## src/rtl/input_pkg.sv

```systemverilog
// Shared constants and the direction-resolve helper for the input conditioner.
package input_pkg;

  // Bit positions inside one player's controller_inputs slice
  localparam int IDX_CENTER = 0;
  localparam int IDX_LEFT   = 1;
  localparam int IDX_RIGHT  = 2;
  localparam int IDX_UP     = 3;
  localparam int IDX_DOWN   = 4;
  localparam int IDX_ATTACK = 5;
  localparam int IDX_SHIELD = 6;

  localparam int BTNS_PER_PLAYER = 6;
  localparam int SLICE_W         = 7;

  // Button order inside one player's group of debouncers
  localparam int BTN_LEFT   = 0;
  localparam int BTN_RIGHT  = 1;
  localparam int BTN_UP     = 2;
  localparam int BTN_DOWN   = 3;
  localparam int BTN_ATTACK = 4;
  localparam int BTN_SHIELD = 5;

  typedef logic [SLICE_W-1:0] slice_t;

  // Turns debounced direction levels into the one-hot movement code
  // (bit 0 center). With socd_cancel set, opposing pairs cancel before
  // the left > right > up > down priority is applied.
  function automatic logic [4:0] resolve_dir(input logic left,
                                             input logic right,
                                             input logic up,
                                             input logic down,
                                             input logic socd_cancel);
    logic l, r, u, d;
    logic [4:0] onehot;
    l = left;
    r = right;
    u = up;
    d = down;
    if (socd_cancel) begin
      if (left && right) begin
        l = 1'b0;
        r = 1'b0;
      end
      if (up && down) begin
        u = 1'b0;
        d = 1'b0;
      end
    end
    onehot = 5'b00001;
    if (l)      onehot = 5'b00010;
    else if (r) onehot = 5'b00100;
    else if (u) onehot = 5'b01000;
    else if (d) onehot = 5'b10000;
    return onehot;
  endfunction

endpackage

```

## src/rtl/input_conditioner_btn_debounce.sv

```systemverilog
// One button: two-flop synchroniser followed by a run-length debouncer.
// A new level is accepted only after it has been seen for DEBOUNCE_CYCLES
// consecutive synchronised cycles; any agreeing cycle restarts the run.
module btn_debounce #(
  parameter int DEBOUNCE_CYCLES = 250000
) (
  input  logic clk,
  input  logic rst_n,
  input  logic raw,
  output logic stable
);

  localparam int CNT_W = $clog2(DEBOUNCE_CYCLES + 1);
  localparam logic [CNT_W-1:0] CNT_LAST = CNT_W'(DEBOUNCE_CYCLES - 1);

  logic             sync1_reg;
  logic             sync2_reg;
  logic             stable_reg;
  logic [CNT_W-1:0] cnt_reg;

  // Bring the asynchronous pin into the clk domain
  always_ff @(posedge clk or negedge rst_n) begin
    if (!rst_n) begin
      sync1_reg <= 1'b0;
      sync2_reg <= 1'b0;
    end else begin
      sync1_reg <= raw;
      sync2_reg <= sync1_reg;
    end
  end

  // Count the current mismatch run; accept the new level on its last cycle
  always_ff @(posedge clk or negedge rst_n) begin
    if (!rst_n) begin
      cnt_reg    <= '0;
      stable_reg <= 1'b0;
    end else if (sync2_reg == stable_reg) begin
      cnt_reg <= '0;
    end else if (cnt_reg == CNT_LAST) begin
      stable_reg <= sync2_reg;
      cnt_reg    <= '0;
    end else begin
      cnt_reg <= cnt_reg + 1'b1;
    end
  end

  assign stable = stable_reg;

endmodule

```

## src/rtl/input_conditioner.sv

```systemverilog
// Multi-player controller front end: debounces every pin, resolves the
// direction pins into a one-hot code and registers the per-player slice
// together with press and change strobes.
module input_conditioner
  import input_pkg::*;
#(
  parameter int NUM_PLAYERS     = 2,
  parameter int DEBOUNCE_CYCLES = 250000,
  parameter int SOCD_MODE       = 0
) (
  input  logic                         clk,
  input  logic                         rst_n,
  input  logic [4*NUM_PLAYERS-1:0]     dir_l,
  input  logic [NUM_PLAYERS-1:0]       attack,
  input  logic [NUM_PLAYERS-1:0]       shield,
  output logic [7*NUM_PLAYERS-1:0]     controller_inputs,
  output logic [NUM_PLAYERS-1:0]       attack_press,
  output logic [NUM_PLAYERS-1:0]       shield_press,
  output logic [NUM_PLAYERS-1:0]       changed
);

  localparam int  NUM_BTNS    = BTNS_PER_PLAYER * NUM_PLAYERS;
  localparam logic SOCD_CANCEL = (SOCD_MODE != 0);

  logic [NUM_BTNS-1:0] raw_btn;
  logic [NUM_BTNS-1:0] stable_btn;

  genvar gi;

  // Gather every player's pins as active-high button levels
  generate
    for (gi = 0; gi < NUM_PLAYERS; gi++) begin : g_raw
      assign raw_btn[gi*BTNS_PER_PLAYER +: 4]         = ~dir_l[gi*4 +: 4];
      assign raw_btn[gi*BTNS_PER_PLAYER + BTN_ATTACK] = attack[gi];
      assign raw_btn[gi*BTNS_PER_PLAYER + BTN_SHIELD] = shield[gi];
    end
  endgenerate

  generate
    for (gi = 0; gi < NUM_BTNS; gi++) begin : g_btn
      btn_debounce #(
        .DEBOUNCE_CYCLES(DEBOUNCE_CYCLES)
      ) u_btn_debounce (
        .clk    (clk),
        .rst_n  (rst_n),
        .raw    (raw_btn[gi]),
        .stable (stable_btn[gi])
      );
    end
  endgenerate

  generate
    for (gi = 0; gi < NUM_PLAYERS; gi++) begin : g_player
      logic [BTNS_PER_PLAYER-1:0] btn_s;
      slice_t                     slice_next;
      slice_t                     slice_reg;
      logic                       attack_d_reg;
      logic                       shield_d_reg;
      logic                       attack_press_reg;
      logic                       shield_press_reg;
      logic                       changed_reg;

      assign btn_s = stable_btn[gi*BTNS_PER_PLAYER +: BTNS_PER_PLAYER];

      assign slice_next = {btn_s[BTN_SHIELD], btn_s[BTN_ATTACK],
                           resolve_dir(btn_s[BTN_LEFT], btn_s[BTN_RIGHT],
                                       btn_s[BTN_UP], btn_s[BTN_DOWN],
                                       SOCD_CANCEL)};

      // Register the slice and derive edge/change strobes from the previous values
      always_ff @(posedge clk or negedge rst_n) begin
        if (!rst_n) begin
          slice_reg        <= SLICE_W'(1);
          attack_d_reg     <= 1'b0;
          shield_d_reg     <= 1'b0;
          attack_press_reg <= 1'b0;
          shield_press_reg <= 1'b0;
          changed_reg      <= 1'b0;
        end else begin
          slice_reg        <= slice_next;
          changed_reg      <= (slice_next != slice_reg);
          attack_press_reg <= btn_s[BTN_ATTACK] & ~attack_d_reg;
          shield_press_reg <= btn_s[BTN_SHIELD] & ~shield_d_reg;
          attack_d_reg     <= btn_s[BTN_ATTACK];
          shield_d_reg     <= btn_s[BTN_SHIELD];
        end
      end

      assign controller_inputs[gi*SLICE_W +: SLICE_W] = slice_reg;
      assign attack_press[gi] = attack_press_reg;
      assign shield_press[gi] = shield_press_reg;
      assign changed[gi]      = changed_reg;
    end
  endgenerate

endmodule

```

## config.mk

```make
export PLATFORM = ihp-sg13g2
export DESIGN_NAME = input_conditioner
export DESIGN_NICKNAME = d
export VERILOG_FILES = /design/src/rtl/input_pkg.sv /design/src/rtl/input_conditioner_btn_debounce.sv /design/src/rtl/input_conditioner.sv
export SDC_FILE = /design/constraint.sdc
export NUM_CORES = 1
export LEC_CHECK = 0
export BUFFER_PORTS_ARGS = -buffer_cell sg13g2_buf_4
export CAP_MARGIN = 40
export CORE_MARGIN = 25
export CORE_UTILIZATION = 55
export CTS_CLUSTER_SIZE = 5
export DETAILED_ROUTE_END_ITERATION = 10
export PLACE_DENSITY = 0.88
export SLEW_MARGIN = 0
export SYNTH_ARGS = -nofsm -noshare
export SYNTH_HDL_FRONTEND = slang
export SYNTH_HIERARCHICAL = 1
export SYNTH_SLANG_ARGS = --single-unit
```

## constraint.sdc

```tcl
create_clock -name clk -period 1 [get_ports clk]
set_input_delay 0.2 -clock clk [delete_from_list [all_inputs] [get_ports clk]]
set_output_delay 0.2 -clock clk [all_outputs]
set_load 0.05 [all_outputs]
```

==> impl_results.md, run 1 <==
- Outcome: finished, violations left
- Failing checks: negative setup slack
- Worst R2R Setup Slack: -0.19 ns
- Hold path depth: 2
- Post-DP Area: 26590 um^2
- Synth Area per Inst: 18.23 um^2
- Leakage power figure: 0.9054 uW
- Post-layout util: 77.93%
- # port buffers: 33
- Switching share of power: 15.93%
- Hold EP: g_btn[9].u_btn_debounce/sync1_reg
- Reg2reg path depth: 7
- Sink Count: 272
- Metal2 wire length: 33430 um
- Crit path launch type: register
- Initial Util: 55.99%
- Placeable Area: 42130 um^2
- Pin count of the biggest net entering global routing: 9
- ANT cells: 0
- # H-tree levels: 3
- Worst vdd rail ir drop: 22580 uV
- DR WL Metal4: 9625 um
- CP Max Fanout: 3
- CTS tree: built
- FF-to-FF End: g_btn[8].u_btn_debounce/cnt_reg[14]
- Sw Pwr: 4645 uW
- Max-slew headroom: 89.24%
- Final Skew: 0.006152 ns
- Post-route antenna net violation count: 0
- Iteration-0 DRC count of the detailed router: 1145
- Worst path required time: 1.20 ns
- Synth Cell Area: 23590 um^2
- Register area share after synthesis: 56.49%
- Clk network pwr share: 45.9%
- Row cnt: 54
- Comb pwr share: 2.7%
- Clock Latency Late Sink: 0.33 ns
- Final Setup Violations: 144
- Metal3 wire length: 19460 um
- Final Cell Area: 32830 um^2
- Die W: 257.1 um
- Leading cell type in the layout, fill and taps excluded: buf_1
- Share of layout cells above drive strength 1: 28.91%
- Final worst path period share: 118.9%
- Power Density: 888.1 nW/um^2
- Syn nets: 1308
- GRT Util Overall: 10.31%
- Syn Inst Count: 1294
- Max-fanout violation count: 0
- Yosys warns: 15
- Die Y: 257.1 um
- Vias in the first global route: 11650
- Fin crit period: 1.189 ns
- RSZ-0062 raised after global routing: true
- Vias after detailed routing: 13340
- Sequential share of power: 51.5%
- Post-route DRC: 0
- Die ar.: 66100 um^2
- Layout area overhead: 39.18%
- Global route overflow: 0
- Crit end category: register
- Clock buffer depth: 3
- Most frequent cells in the layout: buf_1, dfrbpq_1, nor2_1
- Max reg flops: 216
- Hold Startpoint: dir_l[7]
- Max-slew violations: 0
- Initial antenna violation count: 0
- Min-Delay Path Class: in -> reg
- Drt via density: 7.089
- Fin worst setup slack: -0.1891 ns
- IO Pins: 34
- Final Routed Wirelength: 62540 um
- WL/cell: 33.23 um
- Post-layout net count: 1854
- Max Clock Freq: 841.0 MHz
- HPWL after DPL: 29380 um
- GPL Wtd Cong: 0.4895
- CTS buffer count: 64
- Worst-path clk slew: 0.03 ns
- Root Driver: buf_8
- Max-cap violation count: 0
- Drt pass-1 iters: 7
- R2R Path Start: g_btn[8].u_btn_debounce/cnt_reg[7]
- Synth Register Bits: 272
- Tap Cells: 0
- Kind of critical path: reg -> reg
- WP data arrival: 1.39 ns
- First-pass GRT wire length: 81480 um
- Synth cell types: 29
- Slew @ Worst Pin: 0.2698 ns
- P_int: 24510 uW
- Final Hold Viols: 0
==> final cells by class <==
| cell class | count | area, um^2 |
|---|---|---|
| clock buffers | 108 | 3081 |
| fillers | 1337 | 9299 |
| inverters | 61 | 332.0 |
| multi-input cells | 927 | 10730 |
| flip-flops and latches | 272 | 13500 |
| repair buffers | 514 | 5191 |
==> worst max path at each step <==
stage,start,to,slack (ns),depth (start not counted)
2_1_floorplan,g_btn[0].u_btn_debounce/cnt_reg[8],g_btn[0].u_btn_debounce/cnt_reg[16],-0.005,4
3_3_place_gp,g_btn[5].u_btn_debounce/cnt_reg[3],g_btn[5].u_btn_debounce/cnt_reg[16],-0.03,5
3_5_place_dp,g_btn[7].u_btn_debounce/cnt_reg[3],g_btn[7].u_btn_debounce/cnt_reg[10],-0.15,6
4_1_cts,g_btn[4].u_btn_debounce/cnt_reg[1],g_btn[4].u_btn_debounce/cnt_reg[13],-0.12,6
5_1_grt,g_btn[8].u_btn_debounce/cnt_reg[0],g_btn[8].u_btn_debounce/cnt_reg[14],-0.25,6
6_report,g_btn[8].u_btn_debounce/cnt_reg[7],g_btn[8].u_btn_debounce/cnt_reg[14],-0.19,7
==> cells by family (layout without fill, tap and decap cells) <==
| logic type | Yosys count | count (layout) | share of synthesized area [%] |
|---|---|---|---|
| and+or+nand+nor | 638 | 638 | 24.77 |
| DFF | 272 | 272 | 56.49 |
| xor gates and xnor gates | 188 | 188 | 11.57 |
| buffers and inverters | 95 | 683 | 2.546 |
| AOI/OAI and AO/OA | 89 | 89 | 3.707 |
| muxes | 12 | 12 | 0.9230 |
==> worst max-delay path, stage by stage, from the launching register on <==
cell      delay, ns
dfrbpq_2       0.19
nand4_1        0.12
buf_2          0.13
buf_8          0.09
or4_1          0.24
buf_2          0.11
xor2_1         0.10
nor2_1         0.07
==> metrics by stage <==
stage | setup WS (ns) | hold slack, ns | std cells | TNS, ns | power (uW)
floorplan | -0.004885 | 0.1836 | 1294 | -0.05862 | 15260
global placement | -0.03491 | 0.1850 | 1618 | -0.1537 | 15650
detailed placement | -0.1544 | 0.1850 | 1619 | -4.023 | 15680
CTS | -0.1212 | 0.01228 | 1812 | -1.622 | 28790
global route | -0.2521 | -0.001645 | 1882 | -19.61 | 29630
finish | -0.1891 | 0.01786 | 1882 | -11.40 | 29160
==> power by group through the flow <==
stage          logic [uW]  clock network, uW  registers, uW
2_1_floorplan         165                  0          15100
3_3_place_gp          589                  0          15100
3_5_place_dp          614                  0          15100
4_1_cts               692              13100          15000
5_1_grt               832              13800          15000
6_report              779              13400          15000
==> repair_timing <==
item,CTS,global route
endpoints found under the hold margin,11,0
setup endpoints to repair,116,165
resized for setup,121,256
setup buffers,77,90
hold buffers,11,0
pin swaps,117,206
==> routing by layer <==
metal	track usage [%]	share of wire [%]	vias to the layer above
Metal5	0	0.034	-
Metal4	1.175	15	4
Metal3	12.00	31	1239
Metal2	30.21	53	6291
Metal1	-	-	5807
==> cells in the mapped netlist <==
| library cell | instances | area share [%] |
|---|---|---|
| a21oi_1 | 24 | 0.92 |
| a21oi_2 | 12 | 0.74 |
| a22oi_1 | 1 | 0.046 |
| and2_1 | 3 | 0.12 |
| and3_1 | 2 | 0.11 |
| and4_1 | 24 | 1.5 |
| buf_1 | 22 | 0.68 |
| buf_2 | 12 | 0.46 |
| dfrbpq_1 | 272 | 56 |
| inv_1 | 61 | 1.4 |
| mux2_1 | 12 | 0.92 |
| nand2_1 | 108 | 3.3 |
| nand2b_1 | 3 | 0.12 |
| nand3_1 | 25 | 0.96 |
| nand3b_1 | 12 | 0.65 |
| nand4_1 | 61 | 2.8 |
| nor2_1 | 230 | 7.1 |
| nor2_2 | 1 | 0.046 |
| nor2b_1 | 27 | 1.0 |
| nor2b_2 | 3 | 0.16 |
| nor3_1 | 37 | 1.4 |
| nor3_2 | 2 | 0.14 |
| nor4_1 | 50 | 2.3 |
| nor4_2 | 1 | 0.092 |
| o21ai_1 | 52 | 2.0 |
| or3_1 | 12 | 0.65 |
| or4_1 | 37 | 2.3 |
| xnor2_1 | 134 | 8.2 |
| xor2_1 | 54 | 3.3 |
Power figures use the tool's default switching activity.
==> inputs of run 2 (changes only) <==
Settings changed: CORE_UTILIZATION 55 to 42, PLACE_DENSITY 0.88 to 0.72.
==> impl_results.md, run 2 (synthesis gave the netlist of run 1 again) <==
- # port buffers: 33 (unchanged)
- GPL Wtd Cong: 0.4927 (+0.65%)
- GRT Util Overall: 6.478% (-3.8 points)
- Cell Count, Final, Fillers Out: 1839 (-2.3%)
- Initial Util: 42.62% (-13 points)
- CP max stage delay: 0.24 ns (about the same)
- Most frequent cells in the layout: buf_1, dfrbpq_1, nor2_1
- WL/cell: 23.28 um (-30%)
- Die ar.: 82360 um^2 (+25%)
- CTS tree: built
- Power Density: 897.1 nW/um^2 (+1.0%)
- Die Y: 287.0 um (+12%)
- Max-fanout violation count: 0 (unchanged)
- Die W: 287.0 um (+12%)
- Iteration-0 DRC count of the detailed router: 476 (-58%)
- Crit end category: register
- Sink Count: 272 (unchanged)
- Placeable Area: 55350 um^2 (+31%)
- # H-tree levels: 3 (unchanged)
- Worst R2R Setup Slack: -0.07 ns (+0.12 ns)
- Global route overflow: 0 (unchanged)
- Drt via density: 5.917 (-17%)
- Fin worst setup slack: -0.06981 ns (+0.1192 ns)
- ANT cells: 0 (unchanged)
- Clock buffer depth: 3 (unchanged)
- Final worst path period share: 107.0% (-12 points)
- Post-route antenna net violation count: 0 (unchanged)
- CTS buffer count: 64 (unchanged)
- First-pass GRT wire length: 66690 um (-18%)
- Root Driver: buf_8
- Final hold slack: 0.1383 ns (+0.1205 ns)
- Share of layout cells above drive strength 1: 24.03% (-4.9 points)
- Placed Cells: 1627 (+0.49%)
- Fill count: 2751 (+110%)
- Final Setup Violations: 65 (-55%)
- Min-Delay Path Class: in -> async
- Row cnt: 62 (+15%)
- Max Clock Freq: 934.7 MHz (+11%)
- Worst vdd rail ir drop: 18850 uV (-17%)
- Layout area overhead: 35.30%
- Max reg flops: 216 (unchanged)
- RSZ-0062 raised after global routing: true
- Clock Latency Late Sink: 0.33 ns (about the same)
- WP data arrival: 1.27 ns (-0.12 ns)
- Leakage power figure: 1.705 uW (+88%)
- CP Max Fanout: 4 (+1)
- Vias in the first global route: 10920 (-6.2%)
- DR WL Metal4: 1200 um (-88%)
- Reg2reg path depth: 6 (-1)
- Initial antenna violation count: 0 (unchanged)
- Crit path launch type: register
- Post-layout util: 57.66% (-20 points)
- Drt pass-1 iters: 5 (-2)
- Final Skew: 0.006747 ns (+0.0005951 ns)
- HPWL after DPL: 27970 um (-4.8%)
- Outcome: finished, violations left
- Final Hold Viols: 0 (unchanged)
- Metal3 wire length: 16220 um (-17%)
- Kind of critical path: reg -> reg
- Vias after detailed routing: 10880 (-18%)
- Final Routed Wirelength: 42810 um (-32%)
- Critical-path cell list: nand4_1 > buf_2 > or4_1 > buf_1 > o21ai_1 > a21oi_2
- Pin count of the biggest net entering global routing: 9 (unchanged)
- Setup TNS: -1.629 ns (+9.775 ns)
- Post-route DRC: 0 (unchanged)
- Slew @ Worst Pin: 0.2702 ns (+0.0003927 ns)
- Fin crit period: 1.070 ns (-0.1192 ns)
- IO Pins: 34 (unchanged)
- Failing checks: negative setup slack
- Post-layout net count: 1823 (-1.7%)
- Leading cell type in the layout, fill and taps excluded: buf_1
- Tap Cells: 0 (unchanged)
- Worst-path clk slew: 0.02 ns (about the same)
- Max-cap violation count: 0 (unchanged)
- Slowest CP cell: or4_1
- Metal2 wire length: 25380 um (-24%)
- Max-slew headroom: 89.22% (about the same)
- Worst path required time: 1.20 ns (about the same)
- Max-slew violations: 0 (unchanged)
[run 2: cell count changes in the layout (fill, tap and decap cells not counted), moves of 4 or more]
cell,delta
dfrbpq_1,+26
nor3_2,-6
nand2_2,-17
dfrbpq_2,-26
nor2_1,+15
nor3_1,+6
buf_1,-10
nand2_1,+17
buf_8,-12
buf_2,-17
buf_16,-4
nor2_2,-15
[run 2: report_power, final]
group | total, uW | internal [uW] | switching, uW
logic | 683 | 295 | 388
registers | 15000 | 14900 | 61.7
clock network | 13000 | 9130 | 3840
[run 2: layer usage]
layer | global-route usage [%] | vias to the layer above | share of wire (%)
Metal1 | - | 5725 | -
Metal2 | 17.28 | 4920 | 59
Metal3 | 9.434 | 236 | 38
Metal4 | 0 | 0 | 2.8
Metal5 | 0 | - | 0
[run 2: what timing repair did]
action,in CTS,in global routing
pin swaps,77,176
setup buffers,38,72
gates resized for setup,73,190
setup endpoints to repair,106,164
endpoints found under the hold margin,10,2
hold buffers,10,2
[run 2: layout make-up]
type | count | area, um^2 | area share [%]
sequential | 272 | 13450 | 42.14
clock buffer | 96 | 2994 | 9.380
multi-input combinational | 927 | 10550 | 33.06
timing repair buffer | 483 | 4589 | 14.38
inverter | 61 | 332.0 | 1.040
[run 2: worst paths after layout]
check,startpoint,end
hold / removal,rst_n,g_btn[1].u_btn_debounce/cnt_reg[8]
min in group clk,g_btn[6].u_btn_debounce/sync1_reg,g_btn[6].u_btn_debounce/sync2_reg
hold reg to reg,g_btn[6].u_btn_debounce/sync1_reg,g_btn[6].u_btn_debounce/sync2_reg
max in group asynchronous,rst_n,g_btn[9].u_btn_debounce/cnt_reg[7]
setup / recovery,g_btn[11].u_btn_debounce/cnt_reg[10],g_btn[11].u_btn_debounce/cnt_reg[17]
setup reg to reg,g_btn[11].u_btn_debounce/cnt_reg[10],g_btn[11].u_btn_debounce/cnt_reg[17]
[run 2: worst max-delay path, delay by kind of cell, from the launching register on]
| kind | cells | cell delay [ns] |
|---|---|---|
| buffers and inverters | 2 | 0.22 |
| flip-flops | 1 | 0.18 |
| AO/OA/AOI/OAI | 2 | 0.20 |
| AND/OR/NAND/NOR | 2 | 0.36 |
[run 2: per-stage QoR]
step | setup WS [ns] | instance area (um^2) | power (uW)
global placement | -0.02010 | 26640 | 15640
finish | -0.06981 | 31920 | 28630
global route | -0.1439 | 31920 | 29290
CTS | -0.04950 | 30520 | 28670
detailed placement | -0.07237 | 26640 | 15660
floorplan | -0.004885 | 23610 | 15260
==> inputs of run 3 (changes only) <==
Settings changed: CORE_UTILIZATION 42 to 55, PLACE_DENSITY 0.72 to 0.88, SETUP_SLACK_MARGIN set to 0.5, SLEW_MARGIN 0 to 20.
==> impl_results.md, run 3 (synthesis gave the netlist of run 1 again) <==
- Fin worst setup slack: -0.3393 ns (-0.2695 ns)
- Root Driver: buf_8
- Max reg flops: 216 (unchanged)
- Post-layout util: 84.67% (+27 points)
- Clock Latency Late Sink: 0.34 ns (about the same)
- Critical-path cell list: nand4_1 > buf_2 > buf_8 > buf_16 > nor4_2 > xnor2_1 > nor2_1
- Crit path launch type: register
- WP data arrival: 1.53 ns (+0.26 ns)
- Leading cell type in the layout, fill and taps excluded: buf_1
- Global route overflow: 0 (unchanged)
- Worst-path clk slew: 0.03 ns (about the same)
- Die Y: 257.1 um (-10%)
- CP Capture Point: g_btn[0].u_btn_debounce/cnt_reg[10]
- Row cnt: 54 (-13%)
- Fill count: 929 (-66%)
- R2R Path Start: g_btn[0].u_btn_debounce/cnt_reg[2]
- Power Density: 841.4 nW/um^2 (-6.2%)
- Die W: 257.1 um (-10%)
- Final Routed Wirelength: 87220 um (+100%)
- # port buffers: 33 (unchanged)
- Initial Util: 55.99% (+13 points)
- CP Buf/Inv Count: 3 (+1)
- Most frequent cells in the layout: buf_1, dfrbpq_2, buf_2
- Crit end category: register
- Slowest CP cell: dfrbpq_2
- Worst vdd rail ir drop: 13480 uV (-28%)
- Pin count of the biggest net entering global routing: 9 (unchanged)
- IO Pins: 34 (unchanged)
- Final Hold Viols: 0 (unchanged)
- Tap Cells: 0 (unchanged)
- CTS buffer count: 64 (unchanged)
- # H-tree levels: 3 (unchanged)
- Final Skew: 0.01734 ns (+0.01060 ns)
- Worst R2R Setup Slack: -0.34 ns (-0.27 ns)
- ANT cells: 0 (unchanged)
- WL/cell: 43.50 um (+87%)
- CP Max Fanout: 6 (+2)
- Initial antenna violation count: 0 (unchanged)
- Post-layout net count: 1982 (+8.7%)
- Max-slew violations: 0 (unchanged)
- Cell Count, Final, Fillers Out: 2005 (+9.0%)
- CP max stage delay: 0.20 ns (-0.04 ns)
- Worst path required time: 1.19 ns (about the same)
- Delay-heaviest family, CP: simple AND/OR/NAND/NOR gates
- Metal2 wire length: 39390 um (+55%)
- Reg2reg path depth: 7 (+1)
- Max-slew headroom: 88.04% (-1.2 points)
- Drt via density: 7.794 (+32%)
- Max-fanout violation count: 0 (unchanged)
- Final worst path period share: 133.9% (+27 points)
- Slew @ Worst Pin: 0.2998 ns (+0.02955 ns)
- Max-cap violation count: 0 (unchanged)
- Clock buffer depth: 3 (unchanged)
- Failing checks: negative setup slack
- Placed Cells: 1574 (-3.3%)
- Vias in the first global route: 13110 (+20%)
- GRT Util Overall: 12.98% (+6.5 points)
- Total Power: 30010 uW (+4.8%)
- Critical path depth in cells: 7 (+1)
- Crit path from: g_btn[0].u_btn_debounce/cnt_reg[2]
- Share of layout cells above drive strength 1: 41.65% (+18 points)
- First-pass GRT wire length: 99840 um (+50%)
- Fin crit period: 1.339 ns (+0.2695 ns)
- Outcome: finished, violations left
- Vias after detailed routing: 15630 (+44%)
- Drt pass-1 iters: 5 (unchanged)
- Layout area overhead: 51.22%
- Max Clock Freq: 746.6 MHz (-20%)
- Kind of critical path: reg -> reg
- Leakage power figure: 0.8466 uW (-50%)
- CTS tree: built
- Final Setup Violations: 167 (+160%)
- Post-route antenna net violation count: 0 (unchanged)
- Placeable Area: 42130 um^2 (-24%)
- HPWL after DPL: 28810 um (+3.0%)
- Iteration-0 DRC count of the detailed router: 2263 (+380%)
- Min-Delay Path Class: in -> async
- Die ar.: 66100 um^2 (-20%)
- Metal3 wire length: 29250 um (+80%)
- FF-to-FF End: g_btn[0].u_btn_debounce/cnt_reg[10]
- RSZ-0062 raised after global routing: true
- Post-route DRC: 0 (unchanged)
- GPL Wtd Cong: 0.4852 (-1.5%)
- Sink Count: 272 (unchanged)
- DR WL Metal4: 18280 um (+1400%)
run 3: routing by layer:
| layer | track usage [%] | share of wire (%) | up-vias |
|---|---|---|---|
| Metal1 | - | - | 6041 |
| Metal2 | 35.36 | 45 | 7457 |
| Metal3 | 16.02 | 34 | 2054 |
| Metal4 | 2.997 | 21 | 74 |
| Metal5 | 0 | 0.35 | - |
run 3: where the power goes:
group	internal, uW	switching, uW
sequential	14900	101
combinational	526	602
clock	9220	4620
total	24700	5320
run 3: repair_timing:
item	in CTS	in global routing
setup buffers	193	123
pin swaps	253	235
resized for setup	354	218
endpoints found under the hold margin	12	0
hold buffers	12	0
cloned	0	0
endpoints found under the setup margin	286	318
run 3: stage by stage:
step                worst slack (ns)  hold slack (ns)  instance area (um^2)  TNS, ns
floorplan                   0.001164           0.1836                 24330        0
global placement            -0.03402           0.1855                 26800  -0.2336
detailed placement           -0.1020           0.1842                 26800   -2.681
CTS                         -0.09299          0.09032                 33380   -1.941
global route                 -0.4355          0.08073                 35670   -30.91
finish                       -0.3393          0.09426                 35670   -26.17
run 3: area by class of cell:
type	instances	area, um^2	area share [%]
flip-flops and latches	272	13660	38.29
multi-input cells	927	11110	31.15
repair buffers	642	7517	21.07
clock buffers	103	3045	8.535
inverters	61	339.3	0.9512
run 3: how the worst min path moves through the flow:
stage               slack, ns                                from                                  end  cells past startpoint
floorplan                0.18   g_btn[0].u_btn_debounce/sync1_reg    g_btn[0].u_btn_debounce/sync2_reg                      0
global placement         0.19   g_btn[4].u_btn_debounce/sync1_reg    g_btn[4].u_btn_debounce/sync2_reg                      0
detailed placement       0.18  g_btn[11].u_btn_debounce/sync1_reg   g_btn[11].u_btn_debounce/sync2_reg                      0
CTS                      0.09                               rst_n  g_btn[10].u_btn_debounce/cnt_reg[8]                      1
global route             0.08                               rst_n  g_btn[10].u_btn_debounce/cnt_reg[8]                      1
finish                   0.09                               rst_n  g_btn[10].u_btn_debounce/cnt_reg[8]                      1
run 3: worst register-to-register path, stage delays in order, from the launching register on:
cell and delay [ns]:
dfrbpq_2 0.20, nand4_1 0.19, buf_2 0.15, buf_8 0.09, buf_16 0.08, nor4_2 0.17
xnor2_1 0.16, nor2_1 0.15
